--- config.mk ---
export PLATFORM = asap7
export DESIGN_NAME = multi_input_logic_gate_unit
export DESIGN_NICKNAME = d
export VERILOG_FILES = /design/src/rtl/multi_input_logic_gate_unit.sv
export SDC_FILE = /design/constraint.sdc
export NUM_CORES = 1
export LEC_CHECK = 0
export ABC_AREA = 1
export CAP_MARGIN = 20
export CORE_UTILIZATION = 45
export CORNER = TC
export CTS_CLUSTER_SIZE = 14
export DETAILED_ROUTE_END_ITERATION = 7
export DONT_BUFFER_PORTS = 1
export GPL_TIMING_DRIVEN = 0
export PLACE_DENSITY = 0.67
export SLEW_MARGIN = 5
export SYNTH_ARGS = -nofsm -noshare
export SYNTH_HDL_FRONTEND = slang
export SYNTH_SLANG_ARGS = --single-unit
export TNS_END_PERCENT = 20
--- constraint.sdc ---
# times in ps, capacitances in fF
create_clock -name clk -period 230 [get_ports clk]
set_clock_uncertainty 15 [all_clocks]
set_input_delay 46 -clock clk [delete_from_list [all_inputs] [get_ports clk]]
set_output_delay 46 -clock clk [all_outputs]
set_load 1 [all_outputs]
--- src/rtl/multi_input_logic_gate_unit.sv ---
// CHANNELS parallel N_INPUTS-bit gate reductions behind a two-stage ready/valid pipeline.
// Define GATE_EVENT_CNT_EN to add the saturating result-one event counter (evt_count).
module multi_input_logic_gate_unit #(
    parameter int N_INPUTS = 3,
    parameter int CHANNELS = 4,
    parameter int CNT_W    = 16
) (
    input  logic                         clk,
    input  logic                         rst_n,
    input  logic                         in_valid,
    output logic                         in_ready,
    input  logic [2:0]                   in_mode,
    input  logic [N_INPUTS*CHANNELS-1:0] in_data,
    output logic                         out_valid,
    input  logic                         out_ready,
    output logic [CHANNELS-1:0]          out_data,
    output logic [2:0]                   out_mode
`ifdef GATE_EVENT_CNT_EN
    ,
    output logic [CNT_W-1:0]             evt_count
`endif
);

    localparam int DATA_BITS = N_INPUTS * CHANNELS;

    localparam logic [2:0] MODE_AND  = 3'b000;
    localparam logic [2:0] MODE_NAND = 3'b001;
    localparam logic [2:0] MODE_OR   = 3'b010;
    localparam logic [2:0] MODE_NOR  = 3'b011;
    localparam logic [2:0] MODE_XOR  = 3'b100;
    localparam logic [2:0] MODE_XNOR = 3'b101;
    localparam logic [2:0] MODE_BUF  = 3'b110;

    if (N_INPUTS < 2 || N_INPUTS > 16 || CHANNELS < 1 || CHANNELS > 32 || CNT_W < 1) begin : g_param_check
        $error("multi_input_logic_gate_unit: parameter out of legal range");
    end

    function automatic logic gate_reduce(input logic [N_INPUTS-1:0] bits, input logic [2:0] mode);
        logic r;
        case (mode)
            MODE_AND:  r = &bits;
            MODE_NAND: r = ~(&bits);
            MODE_OR:   r = |bits;
            MODE_NOR:  r = ~(|bits);
            MODE_XOR:  r = ^bits;
            MODE_XNOR: r = ~(^bits);
            MODE_BUF:  r = bits[0];
            default:   r = ~bits[0];
        endcase
        return r;
    endfunction

    logic                 vld_p1;
    logic [DATA_BITS-1:0] data_p1;
    logic [2:0]           mode_p1;
    logic [CHANNELS-1:0]  gate_p1;

    logic                 vld_p2;
    logic [CHANNELS-1:0]  res_p2;
    logic [2:0]           mode_p2;

    logic take_p1;
    logic take_p2;
    logic accept;

    // Each stage advances when empty or when the stage below is taking its content.
    assign take_p2  = ~vld_p2 | out_ready;
    assign take_p1  = ~vld_p1 | take_p2;
    assign in_ready = take_p1;
    assign accept   = in_valid & take_p1;

    // ---- stage p1: capture raw input vector and mode ----
    always_ff @(posedge clk or negedge rst_n) begin
        if (!rst_n) begin
            vld_p1 <= 1'b0;
        end else if (take_p1) begin
            vld_p1 <= in_valid;
        end
    end

    always_ff @(posedge clk) begin
        if (accept) begin
            data_p1 <= in_data;
            mode_p1 <= in_mode;
        end
    end

    always_comb begin
        gate_p1 = '0;
        for (int c = 0; c < CHANNELS; c++) begin
            gate_p1[c] = gate_reduce(data_p1[c*N_INPUTS +: N_INPUTS], mode_p1);
        end
    end

    // ---- stage p2: registered per-channel result, visible on the output ports ----
    always_ff @(posedge clk or negedge rst_n) begin
        if (!rst_n) begin
            vld_p2  <= 1'b0;
            res_p2  <= '0;
            mode_p2 <= 3'b000;
        end else if (take_p2) begin
            vld_p2 <= vld_p1;
            if (vld_p1) begin
                res_p2  <= gate_p1;
                mode_p2 <= mode_p1;
            end
        end
    end

    assign out_valid = vld_p2;
    assign out_data  = res_p2;
    assign out_mode  = mode_p2;

`ifdef GATE_EVENT_CNT_EN
    localparam int POP_W = $clog2(CHANNELS + 1);
    localparam int SUM_W = ((CNT_W > POP_W) ? CNT_W : POP_W) + 1;

    function automatic logic [POP_W-1:0] popcount(input logic [CHANNELS-1:0] bits);
        logic [POP_W-1:0] n;
        n = '0;
        for (int c = 0; c < CHANNELS; c++) begin
            n = n + POP_W'(bits[c]);
        end
        return n;
    endfunction

    // Sum is formed one bit wider than either operand so overflow is visible before clamping.
    function automatic logic [CNT_W-1:0] sat_add(input logic [CNT_W-1:0] acc, input logic [POP_W-1:0] inc);
        logic [SUM_W-1:0] sum;
        sum = SUM_W'(acc) + SUM_W'(inc);
        if (sum > SUM_W'({CNT_W{1'b1}})) begin
            return {CNT_W{1'b1}};
        end
        return sum[CNT_W-1:0];
    endfunction

    logic [CNT_W-1:0] evt_p3;

    // ---- counter stage: accumulates ones of each consumed result ----
    always_ff @(posedge clk or negedge rst_n) begin
        if (!rst_n) begin
            evt_p3 <= '0;
        end else if (vld_p2 && out_ready) begin
            evt_p3 <= sat_add(evt_p3, popcount(res_p2));
        end
    end

    assign evt_count = evt_p3;
`endif

endmodule

# Word-level counts from Yosys, hierarchy flattened
# Cells that the tools add are included.
[word_totals]
out_inout_bits = 9
reg_bits = 24
[classes]
n_bitwise = 21
mux = 4
reduce_logical = 14
eq_ne = 6
[op_table]
columns = ["cell", "count"]
rows = [
  ["one-hot mux 1 bit (7 select lines)", 4],
  ["NOT 1 bit", 18],
  ["AND reduction 3 bit", 4],
  ["OR reduction 3 bit", 4],
  ["XOR reduction 3 bit", 4],
  ["equality test 3 bit (second input constant)", 3],
  ["equality test 3 x 2 -> 1 bit (second input constant)", 2],
  ["equality test 3 x 1 -> 1 bit (second input constant)", 1],
  ["zero test 3 bit", 1],
  ["bitwise OR 1 bit", 2],
  ["AND reduction 2 bit", 1],
  ["AND 1 bit", 1],
]

# Depth between registers and ports, before layout
[depth]
word_depth = 4
mapped_depth = 8

# Least setup slack after synthesis
# OpenSTA, ideal clock, no wires.
[synth_path]
path_type = "register to register"
startpoint = "register vld_p2 (netlist: out_valid)"
endpoint = "register data_p1[11]"
path_slack_ps = 10.4
arrival_ps = 186.9
period_less_slack_ps = 219.6
stages_incl_launch_ff = 6
cell_sequence = "DFFASRHQNx1 -> NOR2x2 -> NAND2x2 -> NAND2x2 -> BUFx6f -> AO21x2"
[synth_between]
elab_chain_len = 4
[synth_lines]
columns = ["element", "line", "source"]
rows = [
  ["start: declaration", "58", "logic vld_p2;"],
  ["start signal: assignment", "102", "vld_p2 <= vld_p1;"],
  ["NOT 1 bit", "67", "assign take_p2 = ~vld_p2 | out_ready;"],
  ["bitwise OR 1 bit", "67", ""],
  ["bitwise OR 1 bit", "68", "assign take_p1 = ~vld_p1 | take_p2;"],
  ["AND 1 bit", "70", "assign accept = in_valid & take_p1;"],
  ["end signal: assignment", "83", "data_p1 <= in_data;"],
  ["end: declaration", "54", "logic [DATA_BITS-1:0] data_p1;"],
]
# Every way passes these cells.
# A chain may end at the register's enable or synchronous reset.

# Final worst setup path
[layout_path]
startpoint = "register vld_p2 (netlist: out_valid)"
endpoint = "output in_ready"
[layout_between]
elab_chain_len = 3
[layout_lines]
columns = ["element", "line", "source"]
rows = [
  ["NOT 1 bit", "67", ""],
  ["bitwise OR 1 bit", "67", ""],
  ["bitwise OR 1 bit", "68", ""],
  ["end: declaration", "11", "output logic in_ready,"],
]
# Every way passes these cells.

==> impl_results.md <==
- Crit Path Max Fanout: 5
- Tmin final: 251 ps
- Drt drc: 0
- Post-synthesis cell area: 26.4 um2
- Worst setup slack after layout: -21.5 ps
- Power Dens Cells: 14300 nW/um2
- Wire per inst: 1.52 um
- Fmax: 3.98 GHz
- Critical Path, Cell by Cell: NOR2x2 -> NAND2x2 -> BUFx6f
- Antenna Nets Post-Route: 0
- Ys flop type: DFFHQNx1
- Grt M3 use: 13.8%
- # IOs: 28
- Critical path class: reg -> out
- GRT M4 Usage: 1.63%
- Fin crit share: 109%
- Grt total ovfl: 0
- Global-route wire length before repair: 751 um
- GR M2 Demand/Resource: 14.3%
- Netlist cell types: 29
- Synthesis Warnings: 1
- Crit start category: flip-flop
- Worst vdd ir: 3.12 mV
- Top cell type's share of synthesized area: 16.5%
- Clk root buf: BUFx2
- Initial DRC count: 31
- Max Cap Violations: 0
- DR vias/cell: 5.63
- FFs w/ async S/R, synth: 37.5%
- Most numerous cell in the Yosys netlist: NAND2x1
- Port bufs: 0
- Gate power share: 49.5%
- CP arrival: 190 ps
- CTS tree: built
- Placed Area: 28.4 um2
- Failing checks: negative setup slack
- CP required: 169 ps
- Layout area overhead: 19.7%
- Share of layout cells above drive strength 1: 36.2%
- Clock-pin slew on the worst setup and hold paths: 44 ps
- Yosys reg bits: 24
- Busiest layer in global routing: M2
- Status: finished, violations left
- Initial core utilization: 45.9%
- Setup Viol. Count Final: 14
- P_int: 0.281 mW
- Slowest cell on crit path: DFFASRHQNx1
- Hold Path Class: in -> async
- Critical path's top delay family: flip-flops
- Commonest cells in the netlist: 31 x NAND2x1, 22 x NOR2x1, 19 x INVx1, 15 x DFFHQNx1, 12 x AND3x1
- Num rows: 28
- Xor/xnor share of the synthesized area: 7.50%
- Total CTS buffers: 3
- Largest family of logic cells by synthesized area: simple AND/OR/NAND/NOR gates
- Post-Place Worst Slack: -7.40 ps
- Cells after Synth: 199
- Switch Pwr: 0.173 mW
- N_diodes: 0
- Die ar.: 93.4 um2
- Slew HR: 78.6%
- Drt total wl: 459 um
- Critical path buffer and inverter count: 1
- Unrepaired setup endpoints after global routing: yes
- H-tree depth: 1
- Sw Share: 38.0%
- DR vias: 1700
- Routability Congestion: 0.504
- Max Root-Sink Buffers: 2
- Compound-Gate Fraction of Synth Area: 12.1%
- DRT Pass-1 Iters: 2
- Syn Area/Cell: 0.133 um2
- Post-synthesis sequential area ratio: 29.4%
- Vias in the first global route: 1719
- Largest net degree at the start of global routing: 14
- Critical path depth in cells: 3
- P_leak: 24.0 nW
- Worst slew pin tran: 68.4 ps
- Simple-gate portion of the synthesized area: 38.5%
- Skew-Pair Late Insertion Delay: 51 ps
- Seq pwr share: 37.1%
- Die span in x: 9.67 um
- Fin. max-slew vios: 0
- Adder-cell share of the synthesized area: 0%
- Die Height: 9.67 um
- Core area: 57.6 um2
- Synth area leader: DFFHQNx1
- Clock Power Share: 13.4%
- DP HPWL: 335 um
- Fin area: 31.7 um2
- Worst-case reg-to-reg path depth: 6
- Nets: 266
- Worst Setup End Kind: primary output
- Total track usage: 6.60%
- Final Hold Viols: 0
- Synth area leaders: DFFHQNx1 17%, DFFASRHQNx1 13%, NAND2x1 10%, NOR2x1 7.3%, NAND3x1 6.7%
- Worst path max stage delay: 78 ps
- CTS sink count: 24
-- metal layers --
layer	routed length (um)	vias up
M7	0	-
M6	0	0
M5	19	0
M4	25	20
M3	227	51
M2	186	930
M1	-	699
-- final timing paths --
| kind | from | endpoint | slack (ps) |
|---|---|---|---|
| hold reg to reg | out_data[1] | out_data[1] | 53 |
| hold / removal | rst_n | out_valid | 2 |
| setup / recovery | out_valid | in_ready | -21 |
| setup reg to reg | out_valid | out_data[0] | -11 |
| min in group clk | in_data[5] | data_p1[5] | 6 |
| max in group asynchronous | rst_n | out_data[0] | 178 |
-- cell type report --
class,count,area [um2]
Buffer,12,2.03
Clock buffer,4,0.335
Fill cell,326,25.9
Inverter,23,1.27
Multi-Input combinational cell,139,15.4
Sequential cell,24,7.79
Tap cell,56,1.63
Tie cell,9,0.394
Timing Repair Buffer,35,2.83
-- power by group through the flow --
stage / clock network (mW) / logic (mW) / registers [mW]
after floorplan: 0 / 0.195 / 0.173
after global placement: 0 / 0.209 / 0.174
after detailed placement: 0 / 0.210 / 0.174
after CTS: 0.0621 / 0.226 / 0.169
after global routing: 0.0648 / 0.236 / 0.170
final: 0.0607 / 0.225 / 0.169
-- kinds of logic (layout without fill, tap and decap cells) --
kind of cell,after synthesis,in the layout
AOI/OAI and AO/OA,31,31
xor gates and xnor gates,12,12
buffers and inverters,35,74
DFF,24,24
other,1,9
and+or+nand+nor,96,96
-- stage by stage --
| step | hold WS (ps) | total power [mW] | instances | setup TNS [ps] | util (%) |
|---|---|---|---|---|---|
| floorplan | 9.84 | 0.368 | 207 | 0 | - |
| global placement | 10.1 | 0.383 | 263 | -57.1 | 49.4 |
| detailed placement | 10.1 | 0.385 | 263 | -86.2 | 49.4 |
| CTS | 3.25 | 0.457 | 301 | -84.3 | 54.8 |
| global route | 3.22 | 0.472 | 302 | -226 | 55.0 |
| finish | 2.44 | 0.454 | 302 | -97.1 | 55.0 |
-- flip-flops by register name (all words and copies together) (netlist names) --
name / count
out_data: 4
out_valid: 1
data_p1: 12
mode_p1: 3
vld_p1: 1
out_mode: 3
-- tightest hold or removal path, cell delays in order --
cell and delay, ps:
BUFx2 13, BUFx2 16, BUFx2 30
-- cell usage in the layout (no fill, tap or decap) --
cell and n:
BUFx4f 2, DFFHQNx1 15, NAND2x2 3, BUFx3 6, OR3x2 2, BUFx6f 10, NAND2x1 31, TIEHIx1 9
NOR2x1 22, DFFASRHQNx1 9, NOR2x2 3, OAI21x1 4, INVx2 1, AO21x2 6, XOR2x1 4, AND2x2 6
BUFx2 30, XOR2x2 8, BUFx12f 3, NAND3x2 1, OA21x2 4, AND3x1 12, NAND3x1 11, AOI21x1 8
INVx1 19, AND3x4 1, NOR3x1 4, INVx4 1, AO21x1 9, INVx8 2
-- what timing repair did --
action	4_1_cts	5_1_grt
endpoints found under the setup margin	18	24
setup buffers	6	1
pin swaps	13	5
cloned	2	0
resized for setup	2	2
hold buffers	26	0
endpoints found under the hold margin	26	0
No activity file was read; power rests on OpenSTA's default activity.
